--- config.mk ---
export PLATFORM = ihp-sg13g2
export DESIGN_NAME = bist_pattern_gen
export DESIGN_NICKNAME = d
export VERILOG_FILES = /design/src/rtl/bist_pkg.sv /design/src/rtl/bist_lfsr.sv /design/src/rtl/bist_pattern_gen.sv
export SDC_FILE = /design/constraint.sdc
export NUM_CORES = 1
export LEC_CHECK = 0
export BUFFER_PORTS_ARGS = -buffer_cell sg13g2_buf_2
export CORE_MARGIN = 20
export CORE_UTILIZATION = 37
export CTS_CLUSTER_DIAMETER = 30
export DETAILED_ROUTE_END_ITERATION = 12
export GPL_ROUTABILITY_DRIVEN = 1
export REMOVE_ABC_BUFFERS = 1
export SLEW_MARGIN = 5
export SYNTH_ARGS = -nofsm -noshare
export SYNTH_HDL_FRONTEND = slang
export SYNTH_SLANG_ARGS = --single-unit
--- constraint.sdc ---
create_clock -name clk -period 1.2 [get_ports clk]
set_input_delay 0.06 -clock clk [delete_from_list [all_inputs] [get_ports clk]]
set_output_delay 0.06 -clock clk [all_outputs]
set_load 0.005 [all_outputs]
--- src/rtl/bist_pkg.sv ---
// Shared types and helpers for the BIST pattern generator.
// Holds the FSM state encoding, the index width and the Fibonacci LFSR next-state function.
package bist_pkg;

  typedef enum logic [1:0] {
    IDLE = 2'd0,
    RUN  = 2'd1,
    DONE = 2'd2
  } state_t;

  localparam int IDX_W = 16;

  // Generic up-to-32-bit step: shift left, feed the tap parity into bit 0.
  function automatic logic [31:0] lfsr_next(input logic [31:0] s,
                                            input logic [31:0] poly,
                                            input int          w);
    logic [31:0] mask;
    mask = (w >= 32) ? 32'hFFFF_FFFF : ((32'd1 << w) - 32'd1);
    return {s[30:0], ^(s & poly & mask)} & mask;
  endfunction

endpackage

--- src/rtl/bist_lfsr.sv ---
// Fibonacci LFSR state register with parallel load and single-step advance.
// Load has priority over step; INIT is the value taken on reset.
module bist_lfsr
  import bist_pkg::*;
#(
  parameter int               WIDTH = 2,
  parameter logic [WIDTH-1:0] POLY  = 2'b11,
  parameter logic [WIDTH-1:0] INIT  = 2'b01
) (
  input  logic             clk,
  input  logic             rst,
  input  logic             load,
  input  logic [WIDTH-1:0] load_val,
  input  logic             step,
  output logic [WIDTH-1:0] q
);

  logic [WIDTH-1:0] r_state;

  always_ff @(posedge clk or posedge rst) begin
    if (rst) begin
      r_state <= INIT;
    end else if (load) begin
      r_state <= load_val;
    end else if (step) begin
      r_state <= WIDTH'(lfsr_next(32'(r_state), 32'(POLY), WIDTH));
    end
  end

  assign q = r_state;

endmodule

--- src/rtl/bist_pattern_gen.sv ---
// LFSR pattern source: NUM_PATTERNS vectors over valid/ready, then done.
// Define BIST_ZERO_PAD_EN to make vector 0 of every run all-zeros.
module bist_pattern_gen
  import bist_pkg::*;
#(
  parameter int               WIDTH        = 2,
  parameter logic [WIDTH-1:0] POLY         = 2'b11,
  parameter logic [WIDTH-1:0] SEED         = 2'b01,
  parameter int               NUM_PATTERNS = 3
) (
  input  logic             clk,
  input  logic             rst,
  input  logic             start,
  input  logic             seed_load,
  input  logic [WIDTH-1:0] seed_in,
  output logic             pat_valid,
  input  logic             pat_ready,
  output logic [WIDTH-1:0] pat_data,
  output logic [IDX_W-1:0] pat_index,
  output logic             busy,
  output logic             done
);

  localparam logic [WIDTH-1:0] SEED_EFF = (SEED == '0) ? WIDTH'(1) : SEED;
  localparam logic [IDX_W-1:0] LAST_IDX = IDX_W'(NUM_PATTERNS - 1);
`ifdef BIST_ZERO_PAD_EN
  localparam logic PAD_EN = 1'b1;
`else
  localparam logic PAD_EN = 1'b0;
`endif

  state_t           r_state;
  logic [WIDTH-1:0] r_seed;
  logic             r_valid;
  logic [WIDTH-1:0] r_data;
  logic [IDX_W-1:0] r_index;
  logic             r_busy;
  logic             r_done;

  logic             w_idle;
  logic [WIDTH-1:0] w_seed_in_fix;
  logic [WIDTH-1:0] w_seed_use;
  logic             w_start;
  logic             w_xfer;
  logic             w_last;
  logic             w_pad_slot;
  logic             w_lfsr_step;
  logic [WIDTH-1:0] w_lfsr_q;
  logic [WIDTH-1:0] w_lfsr_next;

  assign w_idle        = (r_state != RUN);
  assign w_seed_in_fix = (seed_in == '0) ? WIDTH'(1) : seed_in;
  // A seed loaded in the same cycle as start applies to that run.
  assign w_seed_use    = (seed_load && w_idle) ? w_seed_in_fix : r_seed;
  assign w_start       = start && w_idle;
  assign w_xfer        = (r_state == RUN) && r_valid && pat_ready;
  assign w_last        = (r_index == LAST_IDX);
  assign w_pad_slot    = PAD_EN && (r_index == '0);
  assign w_lfsr_step   = w_xfer && !w_pad_slot;
  assign w_lfsr_next   = WIDTH'(lfsr_next(32'(w_lfsr_q), 32'(POLY), WIDTH));

  bist_lfsr #(
    .WIDTH (WIDTH),
    .POLY  (POLY),
    .INIT  (SEED_EFF)
  ) u_lfsr (
    .clk      (clk),
    .rst      (rst),
    .load     (w_start),
    .load_val (w_seed_use),
    .step     (w_lfsr_step),
    .q        (w_lfsr_q)
  );

  always_ff @(posedge clk or posedge rst) begin
    if (rst) begin
      r_state <= IDLE;
      r_seed  <= SEED_EFF;
      r_valid <= 1'b0;
      r_data  <= '0;
      r_index <= '0;
      r_busy  <= 1'b0;
      r_done  <= 1'b0;
    end else begin
      if (seed_load && w_idle) begin
        r_seed <= w_seed_in_fix;
      end
      case (r_state)
        IDLE, DONE: begin
          if (w_start) begin
            r_state <= RUN;
            r_valid <= 1'b1;
            r_data  <= PAD_EN ? '0 : w_seed_use;
            r_index <= '0;
            r_busy  <= 1'b1;
            r_done  <= 1'b0;
          end
        end
        RUN: begin
          if (w_xfer) begin
            if (w_last) begin
              // pat_data keeps the final vector while in DONE.
              r_state <= DONE;
              r_valid <= 1'b0;
              r_busy  <= 1'b0;
              r_done  <= 1'b1;
            end else begin
              r_index <= r_index + 1'b1;
              r_data  <= w_pad_slot ? w_lfsr_q : w_lfsr_next;
            end
          end
        end
        default: r_state <= IDLE;
      endcase
    end
  end

  assign pat_valid = r_valid;
  assign pat_data  = r_data;
  assign pat_index = r_index;
  assign busy      = r_busy;
  assign done      = r_done;

endmodule
--- ihp-sg13g2_excerpts/config.mk ---
# Some lines of ihp-sg13g2/config.mk
# A value set with ?= is a default, which the design's own settings replace.
export DONT_USE_CELLS += \
sg13g2_lgcp_1 \
sg13g2_sighold \
sg13g2_slgcp_1 \
sg13g2_dfrbp_2
export MIN_ROUTING_LAYER    ?= Metal2
export MAX_ROUTING_LAYER    ?= Metal5
--- ihp-sg13g2_excerpts/tech.lef ---
# Some lines of ihp-sg13g2/lef/sg13g2_tech.lef
LAYER Metal1
  TYPE ROUTING ;
  DIRECTION HORIZONTAL ;
  PITCH 0.42 ;
  WIDTH 0.16 ;
END Metal1
LAYER Metal2
  TYPE ROUTING ;
  DIRECTION VERTICAL ;
  PITCH 0.48 ;
  WIDTH 0.20 ;
END Metal2
LAYER Metal3
  TYPE ROUTING ;
  DIRECTION HORIZONTAL ;
  PITCH 0.42 ;
  WIDTH 0.20 ;
END Metal3
LAYER Metal4
  TYPE ROUTING ;
  DIRECTION VERTICAL ;
  PITCH 0.48 ;
  WIDTH 0.20 ;
END Metal4
LAYER Metal5
  TYPE ROUTING ;
  DIRECTION HORIZONTAL ;
  PITCH 0.42 ;
  WIDTH 0.20 ;
END Metal5
# Some lines of ihp-sg13g2/lef/sg13g2_stdcell.lef
SITE CoreSite
  CLASS CORE ;
  SIZE 0.48 BY 3.78 ;
END CoreSite
--- ihp-sg13g2_excerpts/setRC.tcl ---
# Some lines of ihp-sg13g2/setRC.tcl
# kohm/um and pF/um, for estimates until the routed wires are extracted.
set_layer_rc -layer Metal2 -resistance 2.53519E-03 -capacitance 1.69121E-04
set_layer_rc -layer Metal3 -resistance 1.54329E-03 -capacitance 1.82832E-04
set_layer_rc -layer Metal4 -resistance 6.31424E-04 -capacitance 1.66454E-04
set_layer_rc -layer Metal5 -resistance 6.84051E-04 -capacitance 8.57431E-05
set_wire_rc -signal -resistance 2.07259E-03 -capacitance 1.73072E-04
set_wire_rc -clock -resistance 2.48603E-03 -capacitance 1.44812E-04
--- ihp-sg13g2_excerpts/cells.lib ---
/* An excerpt, not the whole library; the values are those that the flow read. Cells: for some kinds
   of gate, the type with the most total area after synthesis (run 1). Some cells of the worst setup
   path after layout (run 1) are included. Some of that path's arcs have their delay table, with
   only the index points near the path's slews and loads. Of an arc's conditions, only those that
   set its delay on the path are kept. Further tables are examples, with their first few index
   points only. Other cells, attributes and tables are omitted. */
/* ihp-sg13g2/lib/sg13g2_stdcell_typ_1p20V_25C.lib */
library (sg13g2_stdcell_typ_1p20V_25C) {
  delay_model : table_lookup;
  capacitive_load_unit (1,pf);
  leakage_power_unit : "1pW";
  time_unit : "1ns";
  voltage_unit : "1V";
  input_threshold_pct_fall : 50;
  input_threshold_pct_rise : 50;
  nom_temperature : 25;
  nom_voltage : 1.2;
  output_threshold_pct_fall : 50;
  output_threshold_pct_rise : 50;
  slew_lower_threshold_pct_fall : 20;
  slew_lower_threshold_pct_rise : 20;
  slew_upper_threshold_pct_fall : 80;
  slew_upper_threshold_pct_rise : 80;
  operating_conditions (sg13g2_stdcell_typ_1p20V_25C) {
    process : 1;
    temperature : 25;
    voltage : 1.2;
  }
  power_lut_template (POWER_7x7ds1) {
    variable_1 : input_transition_time;
    variable_2 : total_output_net_capacitance;
  }
  lu_table_template (TIMING_DELAY_7x7ds1) {
    variable_1 : input_net_transition;
    variable_2 : total_output_net_capacitance;
  }
  power_lut_template (passive_POWER_7x1ds1) {
    variable_1 : input_transition_time;
  }
  cell (sg13g2_buf_2) {
    area : 9.072;
    pin (X) {
      direction : "output";
      function : "A";
      timing () {
        related_pin : "A";
        timing_sense : positive_unate;
        timing_type : combinational;
        cell_rise (TIMING_DELAY_7x7ds1) {
          index_1 ("0.0966, 0.174, 0.3294");
          index_2 ("0.001, 0.0468");
          values ( \
            "0.0935084, 0.164723", \
            "0.117733, 0.190429", \
            "0.152792, 0.229717" \
          );
        }
      }
    }
    pin (A) {
      direction : "input";
      capacitance : 0.00261926;
      rise_capacitance : 0.002663;
      fall_capacitance : 0.00257552;
    }
  }
  cell (sg13g2_dfrbpq_1) {
    area : 48.9888;
    cell_leakage_power : 510.516;
    pin (Q) {
      direction : "output";
      function : "IQ";
      timing () {
        related_pin : "CLK";
        timing_sense : non_unate;
        timing_type : rising_edge;
        cell_rise (TIMING_DELAY_7x7ds1) {
          index_1 ("0.0186, 0.0966, 0.174");
          index_2 ("0.001, 0.0234, 0.039");
          values ( \
            "0.156312, 0.221556, 0.264872", \
            "0.193883, 0.259702, 0.303134", \
            "0.219552, 0.28525, 0.328671" \
          );
        }
      }
    }
    pin (CLK) {
      direction : "input";
      capacitance : 0.00276968;
      rise_capacitance : 0.00296935;
      fall_capacitance : 0.00253673;
      internal_power () {
        rise_power (passive_POWER_7x1ds1) {
          index_1 ("0.0186, 0.0966, 0.174");
          values ( \
            "0.0110468, 0.0106605, 0.0106869" \
          );
        }
      }
    }
    pin (D) {
      direction : "input";
      capacitance : 0.00141962;
      rise_capacitance : 0.00140953;
      fall_capacitance : 0.00142972;
    }
    pin (RESET_B) {
      direction : "input";
      capacitance : 0.00508666;
      rise_capacitance : 0.00509659;
      fall_capacitance : 0.00507838;
    }
    ff (IQ,IQN) {
      clear : "RESET_B'";
      clocked_on : "CLK";
      next_state : "D";
    }
  }
  cell (sg13g2_nand2_1) {
    area : 7.2576;
    cell_leakage_power : 81.2456;
    pin (Y) {
      direction : "output";
      function : "!(A*B)";
    }
    pin (A) {
      direction : "input";
      capacitance : 0.00288593;
      rise_capacitance : 0.00292764;
      fall_capacitance : 0.00284422;
    }
    pin (B) {
      direction : "input";
      capacitance : 0.00297812;
      rise_capacitance : 0.00309603;
      fall_capacitance : 0.0028602;
    }
  }
  cell (sg13g2_nand4_1) {
    area : 10.8864;
    pin (Y) {
      direction : "output";
      function : "!(A*B*C*D)";
      timing () {
        related_pin : "C";
        timing_sense : negative_unate;
        timing_type : combinational;
        cell_fall (TIMING_DELAY_7x7ds1) {
          index_1 ("0.0186, 0.0966");
          index_2 ("0.001, 0.0234");
          values ( \
            "0.0791897, 0.257114", \
            "0.10484, 0.287102" \
          );
        }
      }
    }
    pin (A) {
      direction : "input";
      capacitance : 0.00287103;
      rise_capacitance : 0.00290247;
      fall_capacitance : 0.00283958;
    }
    pin (B) {
      direction : "input";
      capacitance : 0.00301034;
      rise_capacitance : 0.00310698;
      fall_capacitance : 0.00291369;
    }
    pin (C) {
      direction : "input";
      capacitance : 0.00302907;
      rise_capacitance : 0.00313842;
      fall_capacitance : 0.00291972;
    }
    pin (D) {
      direction : "input";
      capacitance : 0.00299934;
      rise_capacitance : 0.00312127;
      fall_capacitance : 0.00287742;
    }
  }
  cell (sg13g2_nor2_1) {
    area : 7.2576;
    cell_leakage_power : 82.9235;
    pin (Y) {
      direction : "output";
      function : "!(A+B)";
      timing () {
        related_pin : "B";
        timing_sense : negative_unate;
        timing_type : combinational;
        cell_rise (TIMING_DELAY_7x7ds1) {
          index_1 ("0.0186, 0.0966");
          index_2 ("0.001, 0.0234");
          values ( \
            "0.0354437, 0.167884", \
            "0.0583183, 0.203188" \
          );
        }
      }
    }
    pin (A) {
      direction : "input";
      capacitance : 0.00304068;
      rise_capacitance : 0.00301218;
      fall_capacitance : 0.00306918;
    }
    pin (B) {
      direction : "input";
      capacitance : 0.00291906;
      rise_capacitance : 0.00299277;
      fall_capacitance : 0.00284534;
    }
  }
  cell (sg13g2_nor4_2) {
    area : 21.7728;
    pin (Y) {
      direction : "output";
      function : "!(A+B+C+D)";
      timing () {
        related_pin : "D";
        timing_sense : negative_unate;
        timing_type : combinational;
        cell_rise (TIMING_DELAY_7x7ds1) {
          index_1 ("0.0966, 0.174, 0.3294");
          index_2 ("0.001, 0.0468");
          values ( \
            "0.0865372, 0.365531", \
            "0.10441, 0.392836", \
            "0.129409, 0.45039" \
          );
        }
      }
    }
    pin (A) {
      direction : "input";
      capacitance : 0.00575888;
      rise_capacitance : 0.00569235;
      fall_capacitance : 0.0058254;
    }
    pin (B) {
      direction : "input";
      capacitance : 0.00571716;
      rise_capacitance : 0.00569981;
      fall_capacitance : 0.0057345;
    }
    pin (C) {
      direction : "input";
      capacitance : 0.00567206;
      rise_capacitance : 0.00570015;
      fall_capacitance : 0.00564397;
    }
    pin (D) {
      direction : "input";
      capacitance : 0.00553397;
      rise_capacitance : 0.00571868;
      fall_capacitance : 0.00534926;
    }
  }
  cell (sg13g2_o21ai_1) {
    area : 9.072;
    cell_leakage_power : 126.64;
    pin (Y) {
      direction : "output";
      function : "!((A1+A2)*B1)";
    }
    pin (A1) {
      direction : "input";
      capacitance : 0.00337155;
      rise_capacitance : 0.00346418;
      fall_capacitance : 0.00327892;
    }
    pin (A2) {
      direction : "input";
      capacitance : 0.0033406;
      rise_capacitance : 0.00352754;
      fall_capacitance : 0.00315366;
    }
    pin (B1) {
      direction : "input";
      capacitance : 0.00320963;
      rise_capacitance : 0.00329962;
      fall_capacitance : 0.00311964;
    }
  }
  cell (sg13g2_xor2_1) {
    area : 14.5152;
    cell_leakage_power : 184.817;
    pin (X) {
      direction : "output";
      function : "(A^B)";
      timing () {
        related_pin : "B";
        timing_sense : positive_unate;
        timing_type : combinational;
        when : "!A";
        cell_fall (TIMING_DELAY_7x7ds1) {
          index_1 ("0.0186, 0.0966, 0.174");
          index_2 ("0.001, 0.0234, 0.039");
          values ( \
            "0.0809645, 0.141876, 0.177067", \
            "0.112178, 0.174534, 0.210026", \
            "0.133433, 0.197358, 0.233275" \
          );
        }
      }
      internal_power () {
        related_pin : "B";
        rise_power (POWER_7x7ds1) {
          index_1 ("0.0186, 0.0966");
          index_2 ("0.001, 0.0234, 0.039");
          values ( \
            "0.00742155, 0.00698425, 0.00675817", \
            "0.00669373, 0.00663575, 0.00648968" \
          );
        }
      }
    }
    pin (A) {
      direction : "input";
      capacitance : 0.00574527;
      rise_capacitance : 0.00581365;
      fall_capacitance : 0.00567688;
    }
    pin (B) {
      direction : "input";
      capacitance : 0.00513561;
      rise_capacitance : 0.00521677;
      fall_capacitance : 0.00505445;
    }
  }
}
# The excerpt's cells in the synthesized netlist (run 1)
[synth_cell_usage]
columns = ["lib_cell", "count", "area_um2"]
rows = [
  ["dfrbpq_1", 26, 1273.7],
  ["xor2_1", 9, 130.6],
  ["nor2_1", 15, 108.9],
  ["nand2_1", 14, 101.6],
  ["o21ai_1", 9, 81.6],
  ["nand4_1", 6, 65.3],
  ["nor4_2", 1, 21.8],
  ["types not in the excerpt (18)", 52, 531.6],
  ["all cells", 132, 2315.1],
]

# Worst setup path after layout (run 1), arc by arc
# Loads are pin plus wire capacitance. Wire resistance can move a delay away from a plain table lookup.
[layout_path_start]
path_type = "register to register"
launch_clock_arrival_ns = 0.2004
[layout_arcs]
columns = ["lib_cell", "pins", "edges", "wire_delay_in_ns", "input_slew_ns", "fanout", "output_load_pF", "arc_delay_ns", "t_out_ns"]
rows = [
  ["dfrbpq_1", "CLK->Q", "rise->rise", 0.0000, 0.0473, 2, 0.0092, 0.1940, 0.3944],
  ["nand4_1", "D->Y", "rise->fall", 0.0001, 0.0470, 2, 0.0110, 0.1725, 0.5671],
  ["nor4_2", "D->Y", "fall->rise", 0.0001, 0.1518, 2, 0.0079, 0.1424, 0.7096],
  ["buf_2", "A->X", "rise->rise", 0.0001, 0.1394, 5, 0.0221, 0.1401, 0.8498],
  ["nand4_1", "C->Y", "rise->fall", 0.0001, 0.0580, 1, 0.0079, 0.1477, 0.9976],
  ["xor2_1", "B->X", "fall->fall", 0.0001, 0.1283, 1, 0.0046, 0.1310, 1.1288],
  ["nor2_1", "B->Y", "fall->rise", 0.0000, 0.0648, 1, 0.0034, 0.0638, 1.1926],
]
[layout_path_end]
arrival_ns = 1.1927
t_required_ns = 1.2786
setup_slack_ns = 0.0859

==> run summary, run 1 <==
Run status = finished, final reports clean
Count of antenna diodes in the layout = 0
First-pass detailed-route iteration total = 4
Number of buffer cells added on primary ports = 27
Bufs and invs on worst path = 1
Setup-failing EPs final = 0
Area of the mapped netlist = 2320 um2
Reg clk slew, reported paths = 0.05 ns
Startpoint type of the worst setup path = register
Final critical-path share of the clock period = 0.928
Critical path data required time = 1.28 ns
Worst setup startpoint = pat_index[0]
Cell-internal power = 1.86 mW
Crit path depth = 6
Floorplan Core Area = 5950 um2
Cells traversed along the worst timing path = nand4_1 > nor4_2 > buf_2 > nand4_1 > xor2_1 > nor2_1
Total power density per cell area = 871 nW/um2
Number of vias after detailed routing = 1074
VDD IR max = 5.62 mV
Amount of wire on Metal4 after detailed routing = 44 um
HP Class = in2reg
Wire length of the first global-routing pass = 6870 um
Cts bufs inserted = 5
Clk pwr share = 0.141
Launch point of the worst reg-to-reg path = pat_index[0]
Total Metal3 wirelength after detailed routing = 1700 um
Reg2Reg Capture Point = pat_index[14]
Cell count after synthesis = 132
Startpoint of the lowest-slack hold path = start
Slowest cell on crit path = sg13g2_dfrbpq_1
Hold violation total from the final report = 0
Sequential Power Share = 0.614
Top layer reached by signal wires = Metal4
Switching portion of total power = 0.239
H-tree Lvls = 2
Initial core utilization = 0.389
Post-synthesis sequential area ratio = 0.550
Chip width = 119 um
Post-layout minimum cycle time = 1.11 ns
Wire length on Metal2 = 2590 um
Count of cell types in the netlist = 25
Die Span Y = 119 um
Clock latency at the later pin of the worst-skew pair = 0.20 ns
Worst setup path class = reg2reg
Number of primary I/O pins = 28
Number of design-rule violations left by the first detailed-router iteration = 38
CP Data Arrival Time = 1.19 ns
Hold path endpoint = u_lfsr.q[1]
Reg2Reg Setup Slack = 0.09 ns
Synth-to-layout area growth = 21.3%
Die ar. = 14200 um2
Maximum frequency from static timing analysis = 898 MHz
TNS Setup = 0 ns
Total net switching power = 584 uW
Pin count of the biggest net entering global routing = 9
Initial antenna violation count = 0
Final wirelength = 4330 um
Critical-path maximum fanout = 5
Via count of the first global-routing pass = 1113
Clock root buffer = sg13g2_buf_4
Routed wire per std cell = 23.3 um
#FFs+latches synth = 26
GRT Resource Usage Total = 0.0444
Worst Clk Skew = 0.00234 ns
Post-synthesis average cell area = 17.5 um2
Vias/cell = 5.77
Share of post-route cells with drive strength above 1 = 0.226
# Taps = 0
Number of max-slew violations in the final report = 0
Overflow after GRT = 0
Hold buffer count at CTS = 0
Max clock buf depth = 2
Clock tree from TritonCTS = built
Placed cells = 179
R2r worst-path depth = 6
Pins over their fanout limit = 0
Number of standard cells in the final layout excluding fillers = 186
Yosys warns = 1
Count of unresolved DRC violations after routing = 0
Total setup buffers inserted after CTS = 0
Slew of the pin with the lowest slew margin = 0.225 ns
Capturing element type of the critical path = register
Placer's final routability congestion estimate = 0.484
Count of nets left with antenna violations after detail routing = 0
DP HPWL = 3450 um
Number of sinks handled by clock tree synthesis = 26
Number of maximum-capacitance violations = 0
Top Family by Delay on Critical Path = simple AND/OR/NAND/NOR gates
Worst slew margin relative to its limit = 0.910
Cell mode on critical path = sg13g2_nand4_1
Comb power frac = 0.246
Std-Cell Rows = 20
Net count, final = 193
Hold-critical path depth = 3
Largest stage delay on the critical path = 0.19 ns
Total leakage power = 207 nW
-- worst reg2reg max path, delay by kind of cell, from the launching register on --
kind                      cells  stage delay, ns
xor gates and xnor gates      1            0.13
buffers and inverters         1            0.14
DFF                           1            0.19
and+or+nand+nor               4            0.52
-- power groups by stage --
stage                     registers, mW  logic (mW)  clock network (mW)
after floorplan                    1.52       0.323                   0
after global placement             1.51       0.572                   0
after detailed placement           1.51       0.589                   0
after CTS                          1.50       0.591               0.354
after global routing               1.52       0.675               0.391
final                              1.50       0.602               0.344
-- registers in the layout, indices dropped and copies added (netlist names) --
register	flops
u_lfsr.q	2
busy	1
pat_index	16
done	1
r_seed	2
r_state	2
pat_data	2
-- worst max-delay path by stage --
stage               endpoint  slack, ns
3_3_place_gp     pat_data[0]       0.11
3_5_place_dp     pat_data[0]       0.07
2_1_floorplan  pat_index[14]     -0.009
6_report       pat_index[14]       0.09
4_1_cts        pat_index[14]       0.05
5_1_grt        pat_index[14]      -0.01
-- per-layer routing --
layer | up-vias | global-route usage
Metal1 | 589 | -
Metal4 | 0 | 0
Metal5 | - | 0
Metal2 | 468 | 0.124
Metal3 | 17 | 0.0617
-- timing repair --
| action | in CTS | in global routing |
|---|---|---|
| hold endpoints to repair | 0 | 0 |
| endpoints found under the setup margin | 0 | 12 |
| gates resized for setup | 0 | 8 |
-- synth_stat cells, drive strengths merged --
cell     n  share of area
a21oi    6          0.024
a22oi    1         0.0047
and2     2         0.0078
and3     1         0.0055
and4     2          0.013
buf      4          0.016
dfrbpq  26           0.55
inv      4         0.0094
mux2     3          0.024
nand2   14          0.044
nand2b   3          0.012
nand3   10          0.039
nand4    6          0.028
nor2    15          0.047
nor2b    3          0.012
nor3     2         0.0078
nor4     4          0.024
o21ai    9          0.035
or2      3          0.012
or3      2          0.012
xnor2    3          0.019
xor2     9          0.056
-- layout make-up --
| cell class | count | area, um2 |
|---|---|---|
| Sequential cell | 26 | 1270 |
| Clock buffer | 5 | 72.6 |
| Inverter | 4 | 21.8 |
| Multi-Input combinational cell | 98 | 1000 |
| Fill cell | 370 | 3140 |
| Clock inverter | 2 | 10.9 |
| Timing Repair Buffer | 51 | 430 |
-- kinds of logic (layout without fill, tap and decap cells) --
| family | Yosys count | in the layout | share of synthesized area |
|---|---|---|---|
| flops | 26 | 26 | 0.550 |
| simple gates | 67 | 67 | 0.263 |
| buf+inv | 8 | 62 | 0.0251 |
| compound gates | 16 | 16 | 0.0635 |
| xor+xnor | 12 | 12 | 0.0752 |
| mux | 3 | 3 | 0.0235 |
-- placed cells by master, fill, tap and decap left out --
master / Yosys / routed
sg13g2_a21oi_1: 6 / 6
sg13g2_a22oi_1: 1 / 1
sg13g2_and2_1: 2 / 2
sg13g2_and3_1: 1 / 1
sg13g2_and4_1: 2 / 2
sg13g2_buf_1: 3 / 18
sg13g2_buf_2: 0 / 33
sg13g2_buf_4: 1 / 5
sg13g2_dfrbpq_1: 26 / 26
sg13g2_inv_1: 4 / 6
sg13g2_mux2_1: 3 / 3
sg13g2_nand2_1: 14 / 14
sg13g2_nand2b_1: 3 / 2
sg13g2_nand2b_2: 0 / 1
sg13g2_nand3_1: 10 / 10
sg13g2_nand4_1: 6 / 6
sg13g2_nor2_1: 15 / 15
sg13g2_nor2b_1: 3 / 3
sg13g2_nor3_1: 2 / 2
sg13g2_nor4_1: 3 / 2
sg13g2_nor4_2: 1 / 2
sg13g2_o21ai_1: 9 / 9
sg13g2_or2_1: 3 / 3
sg13g2_or3_1: 1 / 1
sg13g2_or3_2: 1 / 1
sg13g2_xnor2_1: 3 / 3
sg13g2_xor2_1: 9 / 9
-- metrics by stage --
stage | setup WS (ns) | total power [mW] | utilization | instance area (um2) | hold WS (ns)
6_report | 0.0859 | 2.45 | 0.472 | 2810 | 0.0642
5_1_grt | -0.0147 | 2.58 | 0.472 | 2810 | 0.0864
4_1_cts | 0.0491 | 2.44 | 0.467 | 2780 | 0.0646
3_5_place_dp | 0.0731 | 2.10 | 0.453 | 2700 | 0.279
3_3_place_gp | 0.105 | 2.08 | 0.453 | 2700 | 0.279
2_1_floorplan | -0.00922 | 1.85 | - | 2280 | 0.157
No activity file was read; power rests on OpenSTA's default activity.
==> inputs of run 2 (changes only) <==
--- a/config.mk
+++ b/config.mk
@@ -7,11 +7,12 @@
 export LEC_CHECK = 0
 export BUFFER_PORTS_ARGS = -buffer_cell sg13g2_buf_2
 export CORE_MARGIN = 20
-export CORE_UTILIZATION = 37
+export CORE_UTILIZATION = 35
 export CTS_CLUSTER_DIAMETER = 30
 export DETAILED_ROUTE_END_ITERATION = 12
 export GPL_ROUTABILITY_DRIVEN = 1
 export REMOVE_ABC_BUFFERS = 1
+export SKIP_CTS_REPAIR_TIMING = 1
 export SLEW_MARGIN = 5
 export SYNTH_ARGS = -nofsm -noshare
 export SYNTH_HDL_FRONTEND = slang
==> run summary, run 2 (synthesis results as in run 1) <==
CP Data Arrival Time = 1.17 ns
Slew of the pin with the lowest slew margin = 0.217 ns
Flip-flop count of the largest register, all copies and words added = 16
Post-place instance area = 2690 um2
Clock latency at the later pin of the worst-skew pair = 0.19 ns
Wire length of the first global-routing pass = 6630 um
Design Power = 2.42 mW
TNS Setup = 0 ns
Routed wire per std cell = 22.8 um
Top layer reached by signal wires = Metal4
Wire length on Metal2 = 2520 um
Cts bufs inserted = 5
First-pass detailed-route iteration total = 4
Via count of the first global-routing pass = 1065
Clock root buffer = sg13g2_buf_4
Number of standard cells in the final layout excluding fillers = 185
Chip width = 121 um
Die Span Y = 121 um
Share of post-route cells with drive strength above 1 = 0.227
Commonest non-fill, non-tap cell in the layout = sg13g2_buf_2
Overflow after GRT = 0
Maximum frequency from static timing analysis = 904 MHz
Net count, final = 192
Synth-to-layout area growth = 20.8%
Number of sinks handled by clock tree synthesis = 26
Final-layout worst hold slack = 0.0689 ns
Startpoint type of the worst setup path = register
Initial core utilization = 0.378
Number of vias after detailed routing = 1040
Total Metal3 wirelength after detailed routing = 1660 um
Unrepaired setup endpoints after global routing = yes
Total power density per cell area = 864 nW/um2
Clock tree from TritonCTS = built
Count of nets left with antenna violations after detail routing = 0
Hold violation total from the final report = 0
Vias/cell = 5.62
Std-Cell Rows = 20
Final critical-path share of the clock period = 0.922
Final standard cell area without fillers = 2800 um2
Worst slew margin relative to its limit = 0.913
Capturing element type of the critical path = register
Reg clk slew, reported paths = 0.05 ns
Amount of wire on Metal4 after detailed routing = 39 um
Number of primary I/O pins = 28
Floorplan Core Area = 6130 um2
Run status = finished, final reports clean
Setup-failing EPs final = 0
Total leakage power = 221 nW
H-tree Lvls = 2
Number of maximum-capacitance violations = 0
Worst setup path class = reg2reg
Final wirelength = 4220 um
Critical-path maximum fanout = 4
Initial antenna violation count = 0
VDD IR max = 12.9 mV
Max clock buf depth = 2
Critical path data required time = 1.26 ns
Fill count = 373
Count of antenna diodes in the layout = 0
Count of unresolved DRC violations after routing = 0
Most frequent cells in the layout = sg13g2_buf_2 (31), sg13g2_dfrbpq_1 (26), sg13g2_buf_1 (19)
Number of design-rule violations left by the first detailed-router iteration = 59
Placed cells = 178
Pins over their fanout limit = 0
Number of buffer cells added on primary ports = 27
Worst Clk Skew = 0.00180 ns
Number of max-slew violations in the final report = 0
HP Class = in2reg
Placer's final routability congestion estimate = 0.470
# Taps = 0
Post-layout minimum cycle time = 1.11 ns
Die ar. = 14700 um2
Pin count of the biggest net entering global routing = 9
GRT Resource Usage Total = 0.0411
DP HPWL = 3460 um
run 2: worst max-delay path, stage by stage (launching register included):
cell	delay [ns]
sg13g2_dfrbpq_1	0.21
sg13g2_nor4_1	0.16
sg13g2_nand4_1	0.15
sg13g2_o21ai_1	0.13
sg13g2_buf_1	0.12
sg13g2_mux2_1	0.17
sg13g2_o21ai_1	0.03
run 2: cell type report:
| cell class | instances | area, um2 | area share |
|---|---|---|---|
| Multi-Input combinational cell | 98 | 996 | 0.356 |
| Timing Repair Buffer | 50 | 419 | 0.150 |
| Sequential cell | 26 | 1270 | 0.456 |
| Clock inverter | 2 | 10.9 | 0.00389 |
| Clock buffer | 5 | 72.6 | 0.0260 |
| Inverter | 4 | 23.6 | 0.00844 |
run 2: path summary, 6_finish.rpt:
kind | cells past startpoint | startpoint | slack [ns] | endpoint
worst max-delay path | 6 | pat_index[14] | 0.09 | pat_data[0]
worst max register to register | 6 | pat_index[14] | 0.09 | pat_data[0]
min in group asynchronous | 2 | rst | 0.22 | pat_index[14]
worst min-delay path | 3 | start | 0.07 | u_lfsr.q[1]
worst min register to register | 2 | done | 0.30 | done
max in group asynchronous | 3 | rst | 0.70 | r_seed[1]
run 2: power by group:
part / switching, mW / internal [mW]
combinational: 0.319 / 0.267
clock: 0.172 / 0.159
sequential: 0.0736 / 1.43
total: 0.564 / 1.85
run 2: per-stage QoR:
step / setup slack (ns) / util
3_3_place_gp: 0.0955 / 0.439
6_report: 0.0939 / 0.456
3_5_place_dp: 0.0544 / 0.439
5_1_grt: -0.0163 / 0.456
4_1_cts: 0.0269 / 0.452
2_1_floorplan: -0.00922 / -
run 2: metal layers:
metal	vias up	global-route usage
Metal1	582	-
Metal2	454	0.112
Metal3	4	0.0586
Metal4	0	0
Metal5	-	0
